### src/rtl/uart_tx_scheduler.sv
// rtl/uart_tx_scheduler.sv - round-robin scheduler sharing one UART transmitter among NREQ requesters
module uart_tx_scheduler #(
   parameter int NREQ       = 4,
   parameter int DATA_W     = 7,
   parameter int START_HOLD = 16,
   parameter int TIMEOUT    = 65535
) (
   input  logic                       clk,
   input  logic                       rstN,
   input  logic [NREQ-1:0]            req,
   input  logic [NREQ*DATA_W-1:0]     req_data,
   output logic [NREQ-1:0]            grant,
   output logic [NREQ-1:0]            done,
   output logic                       tx_start,
   output logic [DATA_W-1:0]          tx_data,
   input  logic                       tx_sent,
   output logic                       busy,
   output logic [$clog2(NREQ)-1:0]    cur_id,
   output logic                       timeout_err
);

   localparam int IDW = $clog2(NREQ);
   localparam int HW  = $clog2(START_HOLD + 1);
   localparam int TW  = $clog2(TIMEOUT + 1);

   typedef enum logic [1:0] {
      S_IDLE  = 2'd0,
      S_START = 2'd1,
      S_WAIT  = 2'd2,
      S_DONE  = 2'd3
   } state_t;

   state_t              state_q, state_d;
   logic [NREQ-1:0]     grant_q, grant_d;
   logic [DATA_W-1:0]   tx_data_q, tx_data_d;
   logic [IDW-1:0]      cur_id_q, cur_id_d;
   logic [IDW-1:0]      last_q, last_d;
   logic [HW-1:0]       hold_cnt_q, hold_cnt_d;
   logic [TW-1:0]       wait_cnt_q, wait_cnt_d;
   logic                sent_seen_q, sent_seen_d;
   logic                to_flag_q, to_flag_d;
   logic                sync1_q, sync2_q, sync3_q;

   logic                any_req;
   logic [IDW-1:0]      sel_idx;
   logic [IDW-1:0]      cand;
   logic [NREQ-1:0]     sel_grant;
   logic [DATA_W-1:0]   sel_data;
   logic                sent_rise;
   logic                hold_last;
   logic                wait_last;

   assign any_req   = |req;
   assign sent_rise = sync2_q & ~sync3_q;
   assign hold_last = (hold_cnt_q == HW'(START_HOLD - 1));
   assign wait_last = (wait_cnt_q == TW'(TIMEOUT - 1));

   // Round-robin pick: scan from last+NREQ down to last+1 so the nearest pending requester wins
   always_comb begin
      sel_idx   = '0;
      cand      = '0;
      sel_grant = '0;
      sel_data  = '0;
      for (int off = NREQ; off >= 1; off--) begin
         cand = IDW'((int'(last_q) + off) % NREQ);
         for (int i = 0; i < NREQ; i++) begin
            if ((IDW'(i) == cand) && req[i]) begin
               sel_idx = cand;
            end
         end
      end
      for (int i = 0; i < NREQ; i++) begin
         if (IDW'(i) == sel_idx) begin
            sel_grant[i] = 1'b1;
            sel_data     = req_data[i*DATA_W +: DATA_W];
         end
      end
   end

   // FSM state register; reset forces IDLE so tx_start drops without waiting for a clock
   always_ff @(posedge clk or negedge rstN) begin
      if (!rstN) begin
         state_q <= S_IDLE;
      end else begin
         state_q <= state_d;
      end
   end

   // FSM next-state: START holds for START_HOLD cycles, WAIT ends on a fresh tx_sent edge or timeout
   always_comb begin
      state_d = state_q;
      case (state_q)
         S_IDLE:  if (any_req) state_d = S_START;
         S_START: if (hold_last) state_d = S_WAIT;
         S_WAIT:  if (sent_seen_q || wait_last) state_d = S_DONE;
         S_DONE:  state_d = S_IDLE;
         default: state_d = S_IDLE;
      endcase
   end

   // FSM outputs decoded from the current state and the registered transaction context
   always_comb begin
      tx_start    = (state_q == S_START);
      busy        = (state_q != S_IDLE);
      timeout_err = (state_q == S_DONE) && to_flag_q;
      done        = '0;
      if (state_q == S_DONE) begin
         for (int i = 0; i < NREQ; i++) begin
            if (IDW'(i) == cur_id_q) begin
               done[i] = 1'b1;
            end
         end
      end
   end

   // Datapath next-state: latch the winner at grant time, run the phase counters, track tx_sent edges
   always_comb begin
      grant_d     = grant_q;
      tx_data_d   = tx_data_q;
      cur_id_d    = cur_id_q;
      last_d      = last_q;
      hold_cnt_d  = '0;
      wait_cnt_d  = '0;
      sent_seen_d = sent_seen_q;
      to_flag_d   = to_flag_q;
      case (state_q)
         S_IDLE: begin
            sent_seen_d = 1'b0;
            to_flag_d   = 1'b0;
            if (any_req) begin
               grant_d   = sel_grant;
               tx_data_d = sel_data;
               cur_id_d  = sel_idx;
            end
         end
         S_START: begin
            hold_cnt_d = hold_cnt_q + HW'(1);
            if (sent_rise) sent_seen_d = 1'b1;
         end
         S_WAIT: begin
            wait_cnt_d = wait_cnt_q + TW'(1);
            if (sent_rise) sent_seen_d = 1'b1;
            if (!sent_seen_q && wait_last) to_flag_d = 1'b1;
         end
         S_DONE: begin
            grant_d = '0;
            last_d  = cur_id_q;
         end
         default: ;
      endcase
   end

   // Datapath registers plus the two-flop tx_sent synchronizer and its edge-history flop
   always_ff @(posedge clk or negedge rstN) begin
      if (!rstN) begin
         grant_q     <= '0;
         tx_data_q   <= '0;
         cur_id_q    <= '0;
         last_q      <= IDW'(NREQ - 1);
         hold_cnt_q  <= '0;
         wait_cnt_q  <= '0;
         sent_seen_q <= 1'b0;
         to_flag_q   <= 1'b0;
         sync1_q     <= 1'b0;
         sync2_q     <= 1'b0;
         sync3_q     <= 1'b0;
      end else begin
         grant_q     <= grant_d;
         tx_data_q   <= tx_data_d;
         cur_id_q    <= cur_id_d;
         last_q      <= last_d;
         hold_cnt_q  <= hold_cnt_d;
         wait_cnt_q  <= wait_cnt_d;
         sent_seen_q <= sent_seen_d;
         to_flag_q   <= to_flag_d;
         sync1_q     <= tx_sent;
         sync2_q     <= sync1_q;
         sync3_q     <= sync2_q;
      end
   end

   assign grant   = grant_q;
   assign tx_data = tx_data_q;
   assign cur_id  = cur_id_q;

endmodule

### config.mk
export PLATFORM = ihp-sg13g2
export DESIGN_NAME = uart_tx_scheduler
export DESIGN_NICKNAME = d
export VERILOG_FILES = /design/src/rtl/uart_tx_scheduler.sv
export SDC_FILE = /design/constraint.sdc
export NUM_CORES = 1
export LEC_CHECK = 0
export BUFFER_PORTS_ARGS = -buffer_cell sg13g2_buf_2
export CORE_MARGIN = 22
export CORE_UTILIZATION = 40
export CTS_BUF_LIST = sg13g2_buf_4
export DETAILED_ROUTE_END_ITERATION = 12
export MAX_ROUTING_LAYER = Metal4
export PLACE_DENSITY = 0.71
export RECOVER_POWER = 100
export SYNTH_ARGS = -nofsm -noshare
export SYNTH_HDL_FRONTEND = slang
export SYNTH_SLANG_ARGS = --single-unit
export TNS_END_PERCENT = 30
### constraint.sdc
create_clock -name clk -period 2.9 [get_ports clk]
set_input_delay 0.29 -clock clk [delete_from_list [all_inputs] [get_ports clk]]
set_output_delay 0.29 -clock clk [all_outputs]
set_load 0.01 [all_outputs]
==> results of run 1 <==
==> through the flow <==
step / hold WS (ps) / util [%] / worst slack, ps / total power [mW]
final: 150.9 / 46.86 / 1505 / 1.684
after global routing: 124.1 / 46.86 / 1385 / 1.776
after floorplan: 183.6 / - / 1744 / 1.296
after global placement: 184.7 / 45.86 / 1439 / 1.458
after CTS: 142.6 / 47.48 / 1511 / 1.722
after detailed placement: 193.0 / 45.86 / 1412 / 1.464
==> power by group <==
group          switching, mW  internal [mW]
Combinational          0.220          0.150
Sequential            0.0672          0.997
Clock                  0.131          0.119
==> cell usage after synthesis, drive strengths merged, types with 7 or more instances <==
cell type	count
dfrbpq	43
xor2	10
and3	7
buf	10
nand3	13
xnor2	8
inv	18
nand2	20
nor2b	11
a22oi	16
nor2	32
a21oi	9
nor3	15
o21ai	10
==> registers in the layout, summed over array words and instances (netlist names) <==
signal,count
cur_id,2
grant,4
hold_cnt_q,5
last_q,2
sent_seen_q,1
state_q,2
sync1_q,1
sync2_q,1
sync3_q,1
to_flag_q,1
tx_data,7
wait_cnt_q,16
==> cell families after synthesis <==
logic type	share of synthesized area, %
compound gates	9.866
xor+xnor	6.649
buf+inv	4.340
flops	53.61
mux	0.4618
simple gates	25.07
==> critical path: stages (launching register included) <==
cell and delay, ps:
dfrbpq_1 220, nand4_1 260, nor4_1 410, nand4_1 200, xor2_1 130, nor2_1 50
==> metal layers <==
layer	vias to the layer above	part of all wire [%]	track usage, %
Metal2	838	58	13.26
Metal1	996	-	-
Metal3	12	42	7.538
Metal5	-	0	-
Metal4	0	0.54	0.02351
==> path summary, 6_finish.rpt <==
kind / startpoint / endpoint / slack (ps) / depth (start not counted)
max in group asynchronous: rstN / wait_cnt_q[4]$_DFF_PN0_ / 2000 / 3
min in group asynchronous: rstN / tx_data[6]$_DFFE_PN0P_ / 390 / 1
min reg2reg: sync1_q$_DFF_PN0_ / sync2_q$_DFF_PN0_ / 210 / 0
min: tx_sent / sync1_q$_DFF_PN0_ / 150 / 1
max reg2reg: wait_cnt_q[2]$_DFF_PN0_ / wait_cnt_q[15]$_DFF_PN0_ / 1510 / 5
max: wait_cnt_q[2]$_DFF_PN0_ / wait_cnt_q[15]$_DFF_PN0_ / 1510 / 5
==> area by class of cell <==
class                      instances  area, sq um
clock buffer                       9        130.6
sequential                        43         2107
fill                             602         5164
multi-input combinational        169         1631
timing repair buffer              69        560.7
clock inverter                     5        27.22
inverter                          18        97.98
==> run metrics, run 1 <==
status finished, final reports clean; wl on Metal2 around 4.3 mm; Syn Nets around 280; clock transition at the registers of the reported paths ~50 ps; drt wl/cell ~24 um; DRT antenna net count 0; hold violation total from the final report 0; H-tree levels 3; register area share after synthesis between 50% and 60%; CP Launch Type register; number of remaining DRC errors 0; most common cell after layout, fill and taps aside dfrbpq_1; Area Growth Syn to Fin 15.88%; routed length on Metal4 around 40 um; Clock Latency Late Sink ~230 ps; number of global-route vias before repair 1935; CP arrival 1500 ps; drt total wl 7.423 mm; HP Class in2reg; Antenna diodes 0; placed cells 299; post-DR vias/cell between 5 and 6; GRT overflow 0; max-fanout violation count 0; initial core utilization about 40%; setup_tns 0 ps; post-layout min period ~1400 ps; DP Area ~0.0045 sq mm; Initial DRT Pass Iterations 4; most frequent cells in the layout dfrbpq_1 (43), buf_1 (36), buf_2 (33), nor2_1 (32), inv_1 (23); Pwr Density about 370 mW/mm^2; fraction of layout cells with a size suffix above 1 between 10% and 20%; Max clock buf depth 2; Sink Count 43; Pins Over Slew Limit 0; GPL Wtd Cong 0.6192; MaxCap Viol Count 0; top_reg_cell synth dfrbpq_1; RSZ-0062 raised after global routing false; hold-fix buffers at CTS 0; Yosys top cell area share approximately 54%; Ys Warns 1; Nets ~350; Post-CTS Setup Repair Bufs 0; worst endpoint required time between 3000 and 4000 ps; GRT Total Usage 7.001%; TritonCTS Buffers 9; initial antenna violation count 0; VDD IR max between 2 and 3 mV; CP Class reg2reg; I/O pins 55; CP max FO 5; I/O Buffers between 50 and 60; Chip Height between 100 and 150 um; Vias approximately 1800; Post-Syn Area 0.003930 sq mm; # Taps 0; die width approximately 140 um; fin cells roughly 310; Clock Skews 5.193 ps; Metal3 wire len between 3 and 4 mm; Lkg Pwr ~340 nW; root buf cell buf_4; post-synthesis register bit count between 40 and 50; maximum number of pins on one net before global-route repair 9; core box area 0.009718 sq mm; count of cell types in the netlist 22; 1st-iter DRT viols roughly 100; TritonCTS clock tree built; Mean Syn Cell Area 16.37 sq um; Area contributors post-synth dfrbpq_1 (54%), nor2_1 (5.9%), a22oi_1 (4.4%); CP endpoint kind register; first-pass GRT wire length roughly 11 mm; die area approximately 0.020 sq mm; final setup fails 0; Rows 26; DP HPWL approximately 6 mm; worst rel slew slack between 80% and 90%; max frequency around 720 MHz; Final Instance Area ~0.0046 sq mm; part of the cycle the worst path needs between 40% and 50%; CTS resizes 0; Mapped Cells 240; leading area contributor after synthesis dfrbpq_1; Worst-Margin Slew 494.5 ps
(Power assumes the default switching activity.)
==> run 2, diff against run 1 <==
==> constraint.sdc (replaced) <==
create_clock -name clk -period 1.39 [get_ports clk]
set_input_delay 0.139 -clock clk [delete_from_list [all_inputs] [get_ports clk]]
set_output_delay 0.139 -clock clk [all_outputs]
set_load 0.01 [all_outputs]
==> run metrics, run 2 (synthesis gave the netlist of run 1 again) <==
setup_tns 0 ps; TritonCTS Buffers 9; Vias between 1500 and 2000; core box area 0.009718 sq mm; Antenna diodes 0; Post-CTS Setup Repair Bufs 0; initial antenna violation count 0; slowest cell delay on critical path 240 ps; max frequency 833.1 MHz; Lkg Pwr between 300 and 400 nW; die area slightly above 0.02 sq mm; Area Growth Syn to Fin 17.68%; CTS resizes 0; HP Class in2reg; GRT Total Usage roughly 7.5%; Metal3 wire len between 3 and 4 mm; Nets between 300 and 400; root buf cell buf_4; worst rel slew slack a little over four fifths; initial core utilization around two fifths; hold violation total from the final report 0; max-fanout violation count 0; Initial DRT Pass Iterations 4; Worst-Margin Slew between 300 and 400 ps; GPL Wtd Cong slightly above 0.6; fraction of layout cells with a size suffix above 1 ~13%; Buffers & Inverters on Critical Path 2; DP HPWL about 6.2 mm; critical-path cell list nand2_1 > buf_1 > nor3_1 > buf_1; MaxCap Viol Count 0; CP Class reg2out; hold_ws approximately 120 ps; Rows 26; CP arrival roughly 1100 ps; CP endpoint kind output port; Chip Height around 140 um; final setup fails 0; status finished, final reports clean; crit-path leading delay family buffers and inverters; I/O Buffers between 50 and 60; post-layout min period roughly 1200 ps; TritonCTS clock tree built; Sink Count 43; worst endpoint required time approximately 1300 ps; FF+latch area approximately 0.0021 sq mm; drt wl/cell between 20 and 25 um; most used cell, CP buf_1; Pins Over Slew Limit 0; hold-fix buffers at CTS 1; DRT antenna net count 0; max reg flops 16; Clock Skews 2.482 ps; wl on Metal2 roughly 4.3 mm; first-pass GRT wire length 11.97 mm; fin cells 320; 1st-iter DRT viols roughly 130; drt total wl just under 8 mm; VDD IR max about 8.4 mV; Clock Latency Late Sink approximately 230 ps; # fillers approximately 600; Largest Register wait_cnt_q; most common cell after layout, fill and taps aside dfrbpq_1; H-tree levels 3; CP max FO 8; part of the cycle the worst path needs between 80% and 90%; # Taps 0; area of the multi-input gates ~0.0016 sq mm; number of global-route vias before repair ~2000; CP Launch Type register; Pwr Density between 700 and 800 mW/mm^2; number of remaining DRC errors 0; placed cells roughly 310; die width approximately 140 um; clock transition at the registers of the reported paths 40 ps; routed length on Metal4 ~260 um; Max clock buf depth 2; GRT overflow 0; Slowest-stage cell, CP dfrbpq_1; RSZ-0062 raised after global routing false; post-DR vias/cell approximately 6; most frequent cells in the layout dfrbpq_1 (43), buf_1 (42), buf_2 (33), nor2_1 (32), inv_1 (23); Tot Pwr 3.533 mW; maximum number of pins on one net before global-route repair 9; I/O pins between 50 and 60
## run 2: cell types whose count changed in the layout (fill, tap and decap cells not counted)
| cell | change |
|---|---|
| buf_1 | +6 |
| dlygate4sd3_1 | +1 |
| nor4_2 | +1 |
| nor4_1 | -1 |
## run 2: worst paths after layout
path	from	to	slack, ps	cells past startpoint
worst max-delay path	state_q[0]$_DFFE_PN0P_	done[2]	190	4
worst min-delay path	req_data[24]	tx_data[3]$_DFFE_PN0P_	120	3
worst max register to register	wait_cnt_q[0]$_DFF_PN0_	wait_cnt_q[11]$_DFF_PN0_	210	5
worst min register to register	sync1_q$_DFF_PN0_	sync2_q$_DFF_PN0_	200	0
max in group asynchronous	rstN	wait_cnt_q[7]$_DFF_PN0_	650	3
min in group asynchronous	rstN	tx_data[0]$_DFFE_PN0P_	230	1
## run 2: final cells by class
| type | instances | share of cell area (%) |
|---|---|---|
| clock buffer | 9 | 2.825 |
| clock inverter | 5 | 0.5885 |
| inverter | 18 | 2.118 |
| multi-input combinational | 169 | 35.50 |
| sequential | 43 | 45.55 |
| timing repair buffer | 76 | 13.42 |
## run 2: report_power, final
part           total (mW)  switching (mW)  internal, mW
combinational       0.793           0.469         0.324
sequential           2.21           0.135          2.08
clock               0.525           0.276         0.249
## run 2: metrics by stage
stage	setup WS (ps)	utilization [%]	cell area, sq um
floorplan	271.9	-	3930
global placement	236.4	46.49	4518
detailed placement	217.2	46.49	4518
CTS	203.4	48.28	4692
global route	47.36	47.59	4625
finish	189.7	47.59	4625
## run 2: layer usage
metal   GRT usage (%)  up-vias  part of all wire (%)
Metal1              -     1013                     -
Metal2          14.51      866                    55
Metal3          7.767       36                    41
Metal4              0        0                   3.3
Metal5              -        -                     0
## run 2: worst register-to-register path: stages (launching register included)
cell and delay, ps:
dfrbpq_1 240, nand2_1 180, nor4_1 320, nand3_1 150
xor2_1 120, nor2_1 50
==> run 3, diff against run 2 <==
--- a/config.mk
+++ b/config.mk
@@ -7,11 +7,11 @@
 export LEC_CHECK = 0
 export BUFFER_PORTS_ARGS = -buffer_cell sg13g2_buf_2
 export CORE_MARGIN = 22
-export CORE_UTILIZATION = 40
+export CORE_UTILIZATION = 38
 export CTS_BUF_LIST = sg13g2_buf_4
 export DETAILED_ROUTE_END_ITERATION = 12
 export MAX_ROUTING_LAYER = Metal4
-export PLACE_DENSITY = 0.71
+export PLACE_DENSITY = 0.68
 export RECOVER_POWER = 100
 export SYNTH_ARGS = -nofsm -noshare
 export SYNTH_HDL_FRONTEND = slang
==> run metrics, run 3 (synthesis gave the netlist of run 1 again) <==
hold_sp req_data[25]; initial antenna violation count 0; FF+latch area around 0.0021 sq mm; Area Growth Syn to Fin 18.05%; Reg power frac 62.7%; Worst-Margin Slew between 300 and 400 ps; Antenna diodes 0; HP Class in2reg; fraction of layout cells with a size suffix above 1 13.35%; CP arrival around 1300 ps; final setup fails 0; max reg flops 16; worst rel slew slack 84.07%; r2r endpoint wait_cnt_q[11]$_DFF_PN0_; Slowest-stage cell, CP nor4_1; Largest Register wait_cnt_q; most frequent cells in the layout buf_1 (44), dfrbpq_1 (43), buf_2 (33), nor2_1 (32), inv_1 (23); crit path from wait_cnt_q[2]$_DFF_PN0_; placed cells slightly above 300; Int Pwr 2.655 mW; die width 145.7 um; Clock Skews ~4 ps; die area roughly 0.021 sq mm; hold_ws between 100 and 150 ps; Sink Count 43; post-layout min period around 1200 ps; hold violation total from the final report 0; drt total wl slightly below 8 mm; fin cells 322; Rows 26; reg2reg setup slack between 150 and 200 ps; CP Class reg2reg; critical-path cell list nand4_1 > nor4_1 > nand3_1 > xor2_1 > nor2_1; Tot Pwr around 3.5 mW; I/O pins 55; RSZ-0062 raised after global routing false; GRT overflow 0; 1st-iter DRT viols 70; WHS Endpoint tx_data[4]$_DFFE_PN0P_; Chip Height roughly 150 um; part of the cycle the worst path needs 87.88%; most common cell after layout, fill and taps aside buf_1; r2r startpoint wait_cnt_q[2]$_DFF_PN0_; CP max FO 4; switching share of power 25.07%; core box area around 0.01 sq mm; H-tree levels 3; DP HPWL 6.011 mm; I/O Buffers 54; drt wl/cell between 20 and 25 um; GPL Wtd Cong approximately 0.6; # Taps 0; number of global-route vias before repair between 1500 and 2000; Lkg Pwr 346.9 nW; area of the multi-input gates between 0.0015 and 0.002 sq mm; VDD IR max approximately 11 mV; clock transition at the registers of the reported paths ~50 ps; hold-fix buffers at CTS 1; CP endpoint kind register; Pins Over Slew Limit 0; Comb pwr share between 20% and 30%; root buf cell buf_4; post-DR vias/cell between 5 and 6; CTS resizes 0; maximum number of pins on one net before global-route repair 9; max-fanout violation count 0; Nets 354; TritonCTS Buffers 9; # fillers 622; Initial DRT Pass Iterations 4; CP Launch Type register; status finished, final reports clean; initial core utilization 39.48%; Reg2Reg Depth 5; TritonCTS clock tree built; max frequency slightly above 800 MHz; hold depth 3; number of remaining DRC errors 0; slowest cell delay on critical path approximately 300 ps; MaxCap Viol Count 0; setup_tns 0 ps; Vias 1918; DRT antenna net count 0; Psw 0.8883 mW; first-pass GRT wire length 12.05 mm; Post-CTS Setup Repair Bufs 0; Max clock buf depth 2; GRT Total Usage 7.155%; clock power share between 10% and 20%; worst endpoint required time about 1500 ps; Pwr Density 763.8 mW/mm^2; Clock Latency Late Sink 230 ps
## run 3: changes by cell type in the layout (fill, tap and decap cells not counted), sizes merged
cell	before	now
buf	84	86
## run 3: per-stage QoR
stage | setup slack (ps) | utilization (%) | instance area [sq um]
6_report | 168.5 | 46.61 | 4639
4_1_cts | 153.0 | 47.10 | 4688
5_1_grt | 31.47 | 46.61 | 4639
3_5_place_dp | 190.4 | 45.35 | 4514
3_3_place_gp | 222.6 | 45.35 | 4514
2_1_floorplan | 271.9 | - | 3930
## run 3: metal layers
| layer | wire length, um | track usage (%) |
|---|---|---|
| Metal4 | 144 | 0 |
| Metal5 | 0 | - |
| Metal3 | 3204 | 7.303 |
| Metal2 | 4426 | 14.12 |
## run 3: cell type report
| class | instances | share of cell area, % |
|---|---|---|
| flip-flops and latches | 43 | 45.40 |
| inverters | 18 | 2.112 |
| repair buffers | 78 | 13.69 |
| clock buffers | 9 | 2.816 |
| clock inverters | 5 | 0.5866 |
| multi-input cells | 169 | 35.39 |
## run 3: worst max path at each step
stage / end / slack [ps]
after detailed placement: wait_cnt_q[15]$_DFF_PN0_ / 190
after global placement: wait_cnt_q[15]$_DFF_PN0_ / 220
after CTS: wait_cnt_q[15]$_DFF_PN0_ / 150
final: wait_cnt_q[11]$_DFF_PN0_ / 170
after floorplan: wait_cnt_q[15]$_DFF_PN0_ / 270
after global routing: wait_cnt_q[11]$_DFF_PN0_ / 30
## run 3: worst max-delay path: cells and delay by family, from the launching register on
family | cells | cell delay, ps
flops | 1 | 220
simple gates | 4 | 750
xor+xnor | 1 | 130
## run 3: power groups by stage
stage / Sequential (mW) / Combinational [mW] / Clock [mW]
after floorplan: 2.23 / 0.472 / 0
after global placement: 2.24 / 0.824 / 0
after detailed placement: 2.25 / 0.837 / 0
after CTS: 2.23 / 0.846 / 0.541
after global routing: 2.25 / 0.903 / 0.589
final: 2.22 / 0.794 / 0.528
